<file path="config.mk">
export PLATFORM = asap7
export DESIGN_NAME = hsv_to_rgb
export DESIGN_NICKNAME = d
export VERILOG_FILES = /design/src/rtl/hsv_to_rgb.sv
export SDC_FILE = /design/constraint.sdc
export NUM_CORES = 1
export LEC_CHECK = 0
export BUFFER_PORTS_ARGS = -buffer_cell BUFx2_ASAP7_75t_R
export CAP_MARGIN = 10
export CORE_MARGIN = 1
export CORE_UTILIZATION = 52
export CORNER = TC
export CTS_BUF_LIST = BUFx4_ASAP7_75t_R BUFx8_ASAP7_75t_R
export DETAILED_ROUTE_END_ITERATION = 10
export MAX_ROUTING_LAYER = M5
export PLACE_DENSITY_LB_ADDON = 0.15
export SLEW_MARGIN = 25
export SYNTH_ARGS = -nofsm -noshare
export SYNTH_HDL_FRONTEND = slang
export SYNTH_SLANG_ARGS = --single-unit
export TNS_END_PERCENT = 10
</file>
<file path="constraint.sdc">
# times in ps, capacitances in fF
create_clock -name clk -period 878 [get_ports clk]
set_clock_uncertainty 20 [all_clocks]
set_input_delay 43.9 -clock clk [delete_from_list [all_inputs] [get_ports clk]]
set_output_delay 43.9 -clock clk [all_outputs]
set_load 1 [all_outputs]
</file>
<file path="src/rtl/hsv_to_rgb.sv">
// Multi-cycle HSV to RGB converter feeding the R/G/B PWM levels.
// One shared 8x8 scaled multiplier is stepped through SF, SFN, P, Q, T before loading the outputs.
module hsv_to_rgb (
  input  logic        clk,
  input  logic        reset_n,
  input  logic [10:0] hue,
  input  logic [7:0]  sat,
  input  logic [7:0]  val,
  input  logic        in_valid,
  output logic        in_ready,
  output logic [7:0]  r,
  output logic [7:0]  g,
  output logic [7:0]  b,
  output logic        out_valid
);

  typedef enum logic [2:0] {
    S_IDLE = 3'd0,
    S_SF   = 3'd1,
    S_SFN  = 3'd2,
    S_P    = 3'd3,
    S_Q    = 3'd4,
    S_T    = 3'd5,
    S_OUT  = 3'd6
  } state_t;

  // (a*b + 255) >> 8: exact at both ends of the range, so m(x,255)=x and m(x,0)=0.
  function automatic logic [7:0] scaled_mul(input logic [7:0] a, input logic [7:0] c);
    logic [16:0] prod;
    prod = ({9'd0, a} * {9'd0, c}) + 17'd255;
    return prod[15:8];
  endfunction

  function automatic logic [2:0] sector_mod6(input logic [2:0] sec);
    logic [2:0] res;
    case (sec)
      3'd6:    res = 3'd0;
      3'd7:    res = 3'd1;
      default: res = sec;
    endcase
    return res;
  endfunction

  state_t     state_q, state_d;
  logic [2:0] sector_q, sector_d;
  logic [7:0] f_q, f_d;
  logic [7:0] s_q, s_d;
  logic [7:0] v_q, v_d;
  logic [7:0] sf_q, sf_d;
  logic [7:0] sfn_q, sfn_d;
  logic [7:0] p_q, p_d;
  logic [7:0] q_q, q_d;
  logic [7:0] t_q, t_d;
  logic [7:0] r_q, r_d;
  logic [7:0] g_q, g_d;
  logic [7:0] b_q, b_d;
  logic       out_valid_q, out_valid_d;
  logic [7:0] mul_a, mul_b, mul_y;
  logic       accept;

  assign in_ready  = (state_q == S_IDLE) && reset_n;
  assign accept    = in_valid && in_ready;
  assign mul_y     = scaled_mul(mul_a, mul_b);
  assign r         = r_q;
  assign g         = g_q;
  assign b         = b_q;
  assign out_valid = out_valid_q;

  // Next-state, multiplier operand select and datapath register updates.
  always_comb begin
    state_d     = state_q;
    sector_d    = sector_q;
    f_d         = f_q;
    s_d         = s_q;
    v_d         = v_q;
    sf_d        = sf_q;
    sfn_d       = sfn_q;
    p_d         = p_q;
    q_d         = q_q;
    t_d         = t_q;
    r_d         = r_q;
    g_d         = g_q;
    b_d         = b_q;
    out_valid_d = 1'b0;
    mul_a       = 8'd0;
    mul_b       = 8'd0;

    case (state_q)
      S_IDLE: begin
        if (accept) begin
          sector_d = sector_mod6(hue[10:8]);
          f_d      = hue[7:0];
          s_d      = sat;
          v_d      = val;
          state_d  = S_SF;
        end else begin
          state_d  = S_IDLE;
        end
      end
      S_SF: begin
        mul_a   = s_q;
        mul_b   = f_q;
        sf_d    = mul_y;
        state_d = S_SFN;
      end
      S_SFN: begin
        mul_a   = s_q;
        mul_b   = 8'd255 - f_q;
        sfn_d   = mul_y;
        state_d = S_P;
      end
      S_P: begin
        mul_a   = v_q;
        mul_b   = 8'd255 - s_q;
        p_d     = mul_y;
        state_d = S_Q;
      end
      S_Q: begin
        mul_a   = v_q;
        mul_b   = 8'd255 - sf_q;
        q_d     = mul_y;
        state_d = S_T;
      end
      S_T: begin
        mul_a   = v_q;
        mul_b   = 8'd255 - sfn_q;
        t_d     = mul_y;
        state_d = S_OUT;
      end
      S_OUT: begin
        // sector is already reduced mod 6 at capture, so only 0..5 reach here
        case (sector_q)
          3'd0:    begin r_d = v_q; g_d = t_q; b_d = p_q; end
          3'd1:    begin r_d = q_q; g_d = v_q; b_d = p_q; end
          3'd2:    begin r_d = p_q; g_d = v_q; b_d = t_q; end
          3'd3:    begin r_d = p_q; g_d = q_q; b_d = v_q; end
          3'd4:    begin r_d = t_q; g_d = p_q; b_d = v_q; end
          3'd5:    begin r_d = v_q; g_d = p_q; b_d = q_q; end
          default: begin r_d = v_q; g_d = t_q; b_d = p_q; end
        endcase
        out_valid_d = 1'b1;
        state_d     = S_IDLE;
      end
      default: begin
        state_d = S_IDLE;
      end
    endcase
  end

  // State and datapath registers with synchronous active-low reset.
  always_ff @(posedge clk) begin
    if (!reset_n) begin
      state_q     <= S_IDLE;
      sector_q    <= 3'd0;
      f_q         <= 8'd0;
      s_q         <= 8'd0;
      v_q         <= 8'd0;
      sf_q        <= 8'd0;
      sfn_q       <= 8'd0;
      p_q         <= 8'd0;
      q_q         <= 8'd0;
      t_q         <= 8'd0;
      r_q         <= 8'd0;
      g_q         <= 8'd0;
      b_q         <= 8'd0;
      out_valid_q <= 1'b0;
    end else begin
      state_q     <= state_d;
      sector_q    <= sector_d;
      f_q         <= f_d;
      s_q         <= s_d;
      v_q         <= v_d;
      sf_q        <= sf_d;
      sfn_q       <= sfn_d;
      p_q         <= p_d;
      q_q         <= q_d;
      t_q         <= t_d;
      r_q         <= r_d;
      g_q         <= g_d;
      b_q         <= b_d;
      out_valid_q <= out_valid_d;
    end
  end

endmodule

</file>
<file path="asap7_excerpts/config.mk">
# From asap7/config.mk (excerpt)
# A value set with ?= is a default, which the design's own settings replace.
export DONT_USE_CELLS          = *x1p*_ASAP7* *xp*_ASAP7*
export DONT_USE_CELLS          += SDF* ICG*
export PLACE_DENSITY ?= 0.60
export MIN_ROUTING_LAYER       ?= M2
export MIN_CLK_ROUTING_LAYER   ?= M4
export MAX_ROUTING_LAYER       ?= M7
</file>
<file path="asap7_excerpts/tech.lef">
# From asap7/lef/asap7_tech_1x_201209.lef (excerpt)
LAYER M2
  TYPE ROUTING ;
  DIRECTION HORIZONTAL ;
  WIDTH 0.018 ;
  PITCH 0.045 0.036 ;
END M2
LAYER M3
  TYPE ROUTING ;
  DIRECTION VERTICAL ;
  PITCH 0.036 ;
  WIDTH 0.018 ;
END M3
LAYER M4
  TYPE ROUTING ;
  DIRECTION HORIZONTAL ;
  PITCH 0.048 ;
  WIDTH 0.024 ;
END M4
LAYER M5
  TYPE ROUTING ;
  DIRECTION VERTICAL ;
  PITCH 0.048 ;
  WIDTH 0.024 ;
END M5
LAYER M6
  TYPE ROUTING ;
  DIRECTION HORIZONTAL ;
  PITCH 0.064 ;
  WIDTH 0.032 ;
END M6
LAYER M7
  TYPE ROUTING ;
  DIRECTION VERTICAL ;
  PITCH 0.064 ;
  WIDTH 0.032 ;
  TYPE ROUTING ;
  DIRECTION VERTICAL ;
END M7
# From asap7/lef/asap7sc7p5t_28_R_1x_220121a.lef (excerpt)
SITE asap7sc7p5t
  CLASS CORE ;
  SIZE 0.054 BY 0.270 ;
END asap7sc7p5t
</file>
<file path="asap7_excerpts/setRC.tcl">
# From asap7/setRC.tcl (excerpt)
# Resistance in kohm and capacitance in fF, per um of wire. Final timing uses extracted values instead.
set_layer_rc -layer M2 -resistance 4.62311E-02 -capacitance 1.84542E-01
set_layer_rc -layer M3 -resistance 3.63251E-02 -capacitance 1.53955E-01
set_layer_rc -layer M4 -resistance 2.03083E-02 -capacitance 1.89434E-01
set_layer_rc -layer M5 -resistance 1.93005E-02 -capacitance 1.71593E-01
set_layer_rc -layer M6 -resistance 1.18619E-02 -capacitance 1.76146E-01
set_layer_rc -layer M7 -resistance 1.25311E-02 -capacitance 1.47030E-01
set_wire_rc -signal -resistance 3.23151E-02 -capacitance 1.73323E-01
set_wire_rc -clock -resistance 5.13971E-02 -capacitance 1.44549E-01
</file>
<file path="asap7_excerpts/cells.lib">
/* An excerpt, not the whole library; the values are those that the flow read. It holds, for a
   selection of cell families, the type with the most total area after synthesis. It also covers
   part of the worst setup path after layout. Delay tables are given for some arcs of that path, cut
   to the rows and columns near its slews and loads. Of an arc's conditions, only those that set its
   delay on the path are kept. Units and nominal conditions, the same in each file, are given once.
   Other cells, attributes and tables are omitted. */
/* asap7/lib/NLDM/asap7sc7p5t_INVBUF_RVT_TT_nldm_220122.lib.gz */
library (asap7sc7p5t_INVBUF_RVT_TT_nldm_211120) {
  delay_model : table_lookup;
  capacitive_load_unit (1,ff);
  leakage_power_unit : "1pW";
  time_unit : "1ps";
  voltage_unit : "1V";
  nom_temperature : 25;
  nom_voltage : 0.7;
  operating_conditions (PVT_0P7V_25C) {
    process : 1;
    temperature : 25;
    voltage : 0.7;
  }
  lu_table_template (delay_template_7x7_x1) {
    variable_1 : input_net_transition;
    variable_2 : total_output_net_capacitance;
  }
  cell (BUFx6f_ASAP7_75t_R) {
    area : 0.1458;
    pin (Y) {
      direction : output;
      function : "A";
      timing () {
        related_pin : "A";
        timing_sense : positive_unate;
        timing_type : combinational;
        cell_rise (delay_template_7x7_x1) {
          index_1 ("40, 80");
          index_2 ("11.52, 23.04");
          values ( \
            "31.4782, 39.4574", \
            "38.4662, 46.4557" \
          );
        }
      }
    }
    pin (A) {
      direction : input;
      capacitance : 1.20287;
    }
  }
  cell (INVx1_ASAP7_75t_R) {
    area : 0.04374;
    pin (Y) {
      direction : output;
      function : "!A";
      timing () {
        related_pin : "A";
        timing_sense : negative_unate;
        timing_type : combinational;
        cell_rise (delay_template_7x7_x1) {
          index_1 ("10, 20, 40");
          index_2 ("0.72, 1.44, 2.88, 5.76");
          values ( \
            "8.69936, 11.6159, 17.3129, 28.738", \
            "11.5932, 15.2686, 21.1646, 32.4575", \
            "15.6899, 20.6986, 28.2361, 39.9619" \
          );
        }
      }
    }
    pin (A) {
      direction : input;
      capacitance : 0.619928;
    }
  }
}
/* asap7/lib/NLDM/asap7sc7p5t_OA_RVT_TT_nldm_211120.lib.gz */
library (asap7sc7p5t_OA_RVT_TT_nldm_211120) {
  lu_table_template (delay_template_7x7_x1) {
    variable_1 : input_net_transition;
    variable_2 : total_output_net_capacitance;
  }
  cell (OA211x2_ASAP7_75t_R) {
    area : 0.11664;
    leakage_power () {
      value : 158.446;
    }
    pin (Y) {
      direction : output;
      function : "(A1 * B * C) + (A2 * B * C)";
    }
    pin (A1) {
      direction : input;
      capacitance : 0.488092;
    }
    pin (A2) {
      direction : input;
      capacitance : 0.516908;
    }
    pin (B) {
      direction : input;
      capacitance : 0.393812;
    }
    pin (C) {
      direction : input;
      capacitance : 0.404454;
    }
  }
  cell (OA222x2_ASAP7_75t_R) {
    area : 0.17496;
    pin (Y) {
      direction : output;
      function : "(A1 * B1 * C1) + (A1 * B1 * C2) + (A1 * B2 * C1) + (A1 * B2 * C2) + (A2 * B1 * C1) + (A2 * B1 * C2) + (A2 * B2 * C1) + (A2 * B2 * C2)";
      timing () {
        related_pin : "A2";
        timing_sense : positive_unate;
        timing_type : combinational;
        when : "(!A1 * !B1 * B2 * !C1 * C2)";
        cell_fall (delay_template_7x7_x1) {
          index_1 ("10, 20, 40, 80");
          index_2 ("1.44, 2.88");
          values ( \
            "29.8595, 33.8694", \
            "32.3619, 36.3649", \
            "37.2602, 41.2632", \
            "45.0027, 49.2422" \
          );
        }
      }
    }
    pin (A1) {
      direction : input;
      capacitance : 0.589071;
    }
    pin (A2) {
      direction : input;
      capacitance : 0.54543;
    }
    pin (B1) {
      direction : input;
      capacitance : 0.544597;
    }
    pin (B2) {
      direction : input;
      capacitance : 0.498912;
    }
    pin (C1) {
      direction : input;
      capacitance : 0.548482;
    }
    pin (C2) {
      direction : input;
      capacitance : 0.515187;
    }
  }
}
/* asap7/lib/NLDM/asap7sc7p5t_SEQ_RVT_TT_nldm_220123.lib */
library (asap7sc7p5t_SEQ_RVT_TT_nldm_220123) {
  cell (DFFHQNx1_ASAP7_75t_R) {
    area : 0.2916;
    leakage_power () {
      value : 229.737;
    }
    pin (QN) {
      direction : output;
      function : "IQN";
    }
    pin (CLK) {
      direction : input;
      capacitance : 0.474736;
    }
    pin (D) {
      direction : input;
      capacitance : 0.558822;
    }
    ff (IQN,IQNN) {
      clocked_on : "CLK";
      next_state : "!D";
    }
  }
}
/* asap7/lib/NLDM/asap7sc7p5t_SIMPLE_RVT_TT_nldm_211120.lib.gz */
library (asap7sc7p5t_SIMPLE_RVT_TT_nldm_211120) {
  lu_table_template (delay_template_7x7_x1) {
    variable_1 : input_net_transition;
    variable_2 : total_output_net_capacitance;
  }
  cell (AND2x2_ASAP7_75t_R) {
    area : 0.08748;
    pin (Y) {
      direction : output;
      function : "(A * B)";
      timing () {
        related_pin : "B";
        timing_sense : positive_unate;
        timing_type : combinational;
        cell_rise (delay_template_7x7_x1) {
          index_1 ("10, 20, 40, 80");
          index_2 ("1.44, 2.88");
          values ( \
            "21.042, 24.6474", \
            "24.0901, 27.6689", \
            "29.1856, 32.8519", \
            "35.9253, 39.6315" \
          );
        }
      }
    }
    pin (A) {
      direction : input;
      capacitance : 0.483326;
    }
    pin (B) {
      direction : input;
      capacitance : 0.526322;
    }
  }
  cell (FAx1_ASAP7_75t_R) {
    area : 0.20412;
    leakage_power () {
      value : 212.189;
    }
    pin (CON) {
      direction : output;
      function : "(!A * !B) + (!A * !CI) + (!B * !CI)";
    }
    pin (SN) {
      direction : output;
      function : "(A * B * !CI) + (A * !B * CI) + (!A * B * CI) + (!A * !B * !CI)";
    }
    pin (A) {
      direction : input;
      capacitance : 1.82696;
    }
    pin (B) {
      direction : input;
      capacitance : 1.99671;
    }
    pin (CI) {
      direction : input;
      capacitance : 1.49446;
    }
  }
  cell (OR4x1_ASAP7_75t_R) {
    area : 0.10206;
    pin (Y) {
      direction : output;
      function : "(A) + (B) + (C) + (D)";
      timing () {
        related_pin : "C";
        timing_sense : positive_unate;
        timing_type : combinational;
        cell_fall (delay_template_7x7_x1) {
          index_1 ("10, 20");
          index_2 ("0.72, 1.44, 2.88");
          values ( \
            "37.0221, 41.0928, 47.6996", \
            "39.0437, 43.1296, 49.7185" \
          );
        }
      }
    }
    pin (A) {
      direction : input;
      capacitance : 0.596175;
    }
    pin (B) {
      direction : input;
      capacitance : 0.551855;
    }
    pin (C) {
      direction : input;
      capacitance : 0.547777;
    }
    pin (D) {
      direction : input;
      capacitance : 0.567232;
    }
  }
}
</file>
======== The excerpt's cells in the synthesized netlist ========
cells by type
  library cell                   number  area of all instances (um2)
  DFFHQNx1                       95      27.702
  OA211x2                        66      7.698
  FAx1                           30      6.124
  AND2x2                         66      5.774
  INVx1                          127     5.555
  OA222x2                        10      1.750
  OR4x1                          6       0.612
  BUFx6f                         3       0.437
  types not in the excerpt (35)  444     46.204
  total                          847     101.856

======== Cell delays on the worst setup path of the routed design ========
Extracted parasitics: loads include the wires, and delays are computed at the effective capacitance, not at the whole load.
start of the path
  path type ............................... flip-flop to flip-flop
  clock arrival at the launching flip-flop .. 68.8 ps
arcs
  library cell  timing arc  edge in and out  input wire delay (ps)  input transition (ps)  load (fF)  arc delay (ps)  arrival at the output (ps)
  DFFHQNx1      CLK -> QN   rise -> rise     0.0                    32.9                   3.86       72.6            141.3
  BUFx6f        A -> Y      rise -> rise     0.3                    46.4                   14.92      33.7            175.3
  INVx2         A -> Y      rise -> fall     3.3                    30.3                   6.05       21.5            200.2
  OR3x1         C -> Y      fall -> fall     0.4                    27.1                   3.68       44.7            245.3
  OA222x2       A2 -> Y     fall -> fall     0.3                    33.0                   1.75       36.3            282.0
  NAND2x1       A -> Y      fall -> rise     0.2                    14.8                   4.93       30.4            312.6
  AND2x2        B -> Y      rise -> rise     1.0                    51.6                   2.32       33.3            347.0
  XNOR2x2       A -> Y      rise -> fall     0.1                    17.0                   0.89       36.2            383.2
  XNOR2x2       B -> Y      fall -> rise     0.1                    9.9                    2.17       31.3            414.6
  FAx1          A -> SN     rise -> fall     0.2                    15.7                   0.81       42.5            457.3
  INVx1         A -> Y      fall -> rise     0.1                    29.2                   2.04       20.5            477.9
  FAx1          B -> SN     rise -> fall     0.1                    25.2                   0.78       43.8            521.7
  INVx1         A -> Y      fall -> rise     0.1                    28.2                   1.89       19.5            541.3
  FAx1          A -> SN     rise -> fall     0.1                    23.8                   2.43       74.9            616.3
  AND2x2        B -> Y      fall -> fall     0.2                    75.3                   2.94       42.2            658.8
  OR4x1         C -> Y      fall -> fall     0.3                    17.1                   1.18       41.0            700.1
  NOR2x1        B -> Y      fall -> rise     0.1                    17.5                   1.43       15.0            715.2
  AND2x2        B -> Y      rise -> rise     0.2                    24.6                   0.57       23.1            738.5
  OA31x2        B1 -> Y     rise -> rise     0.0                    8.3                    3.21       33.4            771.9
  OR4x1         B -> Y      rise -> rise     0.6                    21.7                   2.68       27.2            799.6
  AND3x1        B -> Y      rise -> rise     0.2                    27.7                   3.52       40.5            840.3
  OA22x2        B2 -> Y     rise -> rise     0.6                    37.8                   0.48       26.6            867.5
  OA211x2       B -> Y      rise -> rise     0.0                    8.6                    0.77       25.9            893.4
at the end point
  arrival ................................. 893.4 ps
  required time ........................... 912.2 ps
  path slack .............................. 18.7 ps

==> out/qor.csv <==
stage,metric,value,unit
route,ant_nets,0,
sta,setup_slack,18.73,ps
worst_setup_path,path_cells,BUFx6f > INVx2 > OR3x1 > OA222x2 > NAND2x1 > AND2x2 > XNOR2x2 > XNOR2x2 > FAx1 > INVx1 > FAx1 > INVx1 > FAx1 > AND2x2 > OR4x1 > NOR2x1 > AND2x2 > OA31x2 > OR4x1 > AND3x1 > OA22x2 > OA211x2,
clock_tree,cts_made_buffers,9,
route,drc,0,
route,finalWirelength,2259,um
grt,grt_start_max_net_pins,96,
worst_setup_path,critPathCaptureType,flop,
route,avgViaCountPerCell,7.361,
power,power.total,306.0,uW
min_path,hold_path_class,in -> reg,
place,dp_hpwl,1709,um
die,ioPinCount,56,
grt,grt_overflow,0,
sta,clock.fmax,1164,MHz
synth,synth-seq-cells,95,
route,routed.top_layer,M5,
route,m4WireLength,198,um
die,start_util,0.5309,
clock_tree,htreeDepth,3,
clock_tree,insertion_delay,70,ps
synth,synth_ff_type,DFFHQNx1,
route,wl_per_cell,2.115,um
die,core,191.8,sq um
die,die_area,255.8,sq um
route,first_pass_iters,4,
clock_tree,cts_buffer_depth,2,
power,peakVddDrop,898.9,uV
worst_setup_path,crit_slowest_cell,FAx1,
status,status,completed,
grt,grt_usage,0.1377,
synth,ys_warn_count,1,
worst_setup_path,path_max_fanout,17,
power,p_leak,0.1197,uW
sta,min_period,859.3,ps
route,wl_m2,911,um
place,portBuffers,55,
final_layout,insertedDiodeCount,0,
run,cap_violations,0,
clock_tree,path_clk_slew,33,ps
sta,drv_slew,0,
clock_tree,cts_root_buf,BUFx4,
final_layout,drive_gt1_frac,0.4638,
final_layout,final_net_count,1021,
grt,grt_pass1_vias,7267,
sta,setup_tns,0,ps
route,vias,7862,
synth,synth_top_area_frac,0.2720,
final_layout,final_cell_count_no_fill,1068,
die,die_x,16.00,um
place,place.gp.congestion,0.6908,
synth,seq_area_frac_synth,0.2720,
synth,netlist-cell-type-count,43,
route,dr_wl_m3,1101,um
synth,synthArstFlopShare,0,
sta,hold_violations,0,
final_layout,utilization,0.5989,
worst_setup_path,critPathKind,reg -> reg,
synth,synth_commonest_cells,"INVx1 (127), DFFHQNx1 (95), AND2x2 (66), OA211x2 (66), AO21x1 (61)",
synth,synth.most_common_cell,INVx1,
die,rows,51,
clock_tree,cts_tree,built,
grt,grt_pass1_wl,3594,um
clock_tree,numClockSinks,95,
sta,max_slew.worst_pin.slew,209.3,ps
worst_setup_path,critPathLaunchType,flop,
worst_setup_path,cp_top_family,simple AND/OR/NAND/NOR gates,
synth,avgSynthCellArea,0.1203,sq um
die,chipHeight,16.00,um
place,pre_cts_slack,12.78,ps
worst_setup_path,slowest_delay,75,ps
synth,synthTopCellsByArea,"DFFHQNx1 (27%), OA211x2 (7.6%), FAx1 (6.0%)",
worst_setup_path,cp.required,912,ps
sta,fin_crit_sh,0.9787,
final_layout,fill_cells,1027,
sta,final-setup-viol-count,0,
synth,synth_nets,907,
power,power_density,2664,mW/mm^2
synth,yosysTopAreaCell,DFFHQNx1,
worst_setup_path,crit_arrival,893,ps
synth,syn_inst,847,
sta,maxSlewHeadroom,0.3459,
route,drtIter0Drc,225,
place,dpl.cell_count,983,
worst_setup_path,cp.buffers_inverters,4,
final_layout,syn_to_final_growth,12.80,%
synth,syn_area,101.9,sq um
[cell usage in the layout (no fill, tap or decap), types with 4 or more instances in the layout]
master,count
OA22x2,9
OR4x1,6
AOI21x1,6
INVx1,127
NAND2x2,5
NOR2x1,14
XOR2x2,10
OA222x2,10
FAx1,30
AND2x2,66
AO22x1,6
BUFx2,117
BUFx4,10
OAI21x1,19
BUFx3,25
OR3x1,24
MAJx2,11
AO21x1,61
OR2x2,13
OA211x2,66
OAI22x1,4
OA21x2,49
NAND2x1,57
XNOR2x2,30
DFFHQNx1,94
AO21x2,5
AND3x1,55
[report_power, final]
part	leakage (uW)	internal, uW	switching (uW)	total, uW
Sequential	0.0211	136	7.00	143
Clock	0.00212	25.9	50.4	76.2
Combinational	0.0966	38.5	48.1	86.6
Total	0.120	200	105	306
[kinds of logic (layout without fill, tap and decap cells)]
kind of cell             count (synthesis)  after routing  share of synthesized area
buffers and inverters                  170            289                    0.08760
adder cells (fa/ha/maj)                 41             41                    0.07429
flip-flops                              95             95                     0.2720
AO/OA/AOI/OAI                          247            247                     0.2733
XOR/XNOR                                43             43                    0.06814
AND/OR/NAND/NOR                        251            251                     0.2247
[registers in the layout, indices dropped and copies added, names as in the netlist, 3 cells and up]
signal / flops
state_q: 3
b: 8
p_q: 8
g: 8
f_q: 8
sf_q: 8
sector_q: 3
q_q: 8
sfn_q: 8
t_q: 8
v_q: 8
s_q: 8
r: 8
[worst reg2reg max path, delay by kind of cell, from the launching register on]
family,cells,stage delay (ps)
xor gates and xnor gates,2,68
and+or+nand+nor,9,301
AOI/OAI and AO/OA,4,123
adders and majority gates,3,162
DFF,1,73
buffers and inverters,4,99
[routing by layer]
| metal | vias up | track usage |
|---|---|---|
| M4 | 53 | 0.02117 |
| M7 | - | - |
| M2 | 4332 | 0.2613 |
| M1 | 3039 | - |
| M3 | 438 | 0.2092 |
| M6 | 0 | - |
| M5 | 0 | 0.02276 |
[area by class of cell]
cell class / instances / area [sq um] / share of cell area
multi-input combinational: 582 / 65.29 / 0.5683
sequential: 95 / 27.72 / 0.2412
clock inverter: 6 / 1.298 / 0.01129
inverter: 130 / 5.730 / 0.04987
timing repair buffer: 143 / 10.86 / 0.09454
clock buffer: 10 / 1.021 / 0.008883
tap: 102 / 2.974 / 0.02589
[worst paths after layout]
path	startpoint	end	cells after the start	slack, ps
setup / recovery	state_q[1]	sfn_q[7]	22	19
hold reg to reg	sf_q[0]	sf_q[0]	2	46
setup reg to reg	state_q[1]	sfn_q[7]	22	19
hold / removal	sat[0]	s_q[0]	4	4
[timing repair]
action,4_1_cts,5_1_grt
gates resized for setup,0,2
hold buffers,57,5
hold endpoints to repair,28,5
setup endpoints to repair,0,15
setup buffers,0,7
[metrics by stage]
step	hold slack (ps)	cell area [sq um]
finish	4.126	114.9
global route	1.068	114.9
CTS	1.936	113.8
detailed placement	47.32	107.4
global placement	46.17	107.4
floorplan	32.10	101.9
Note: power is estimated with default switching activity, not from simulation.
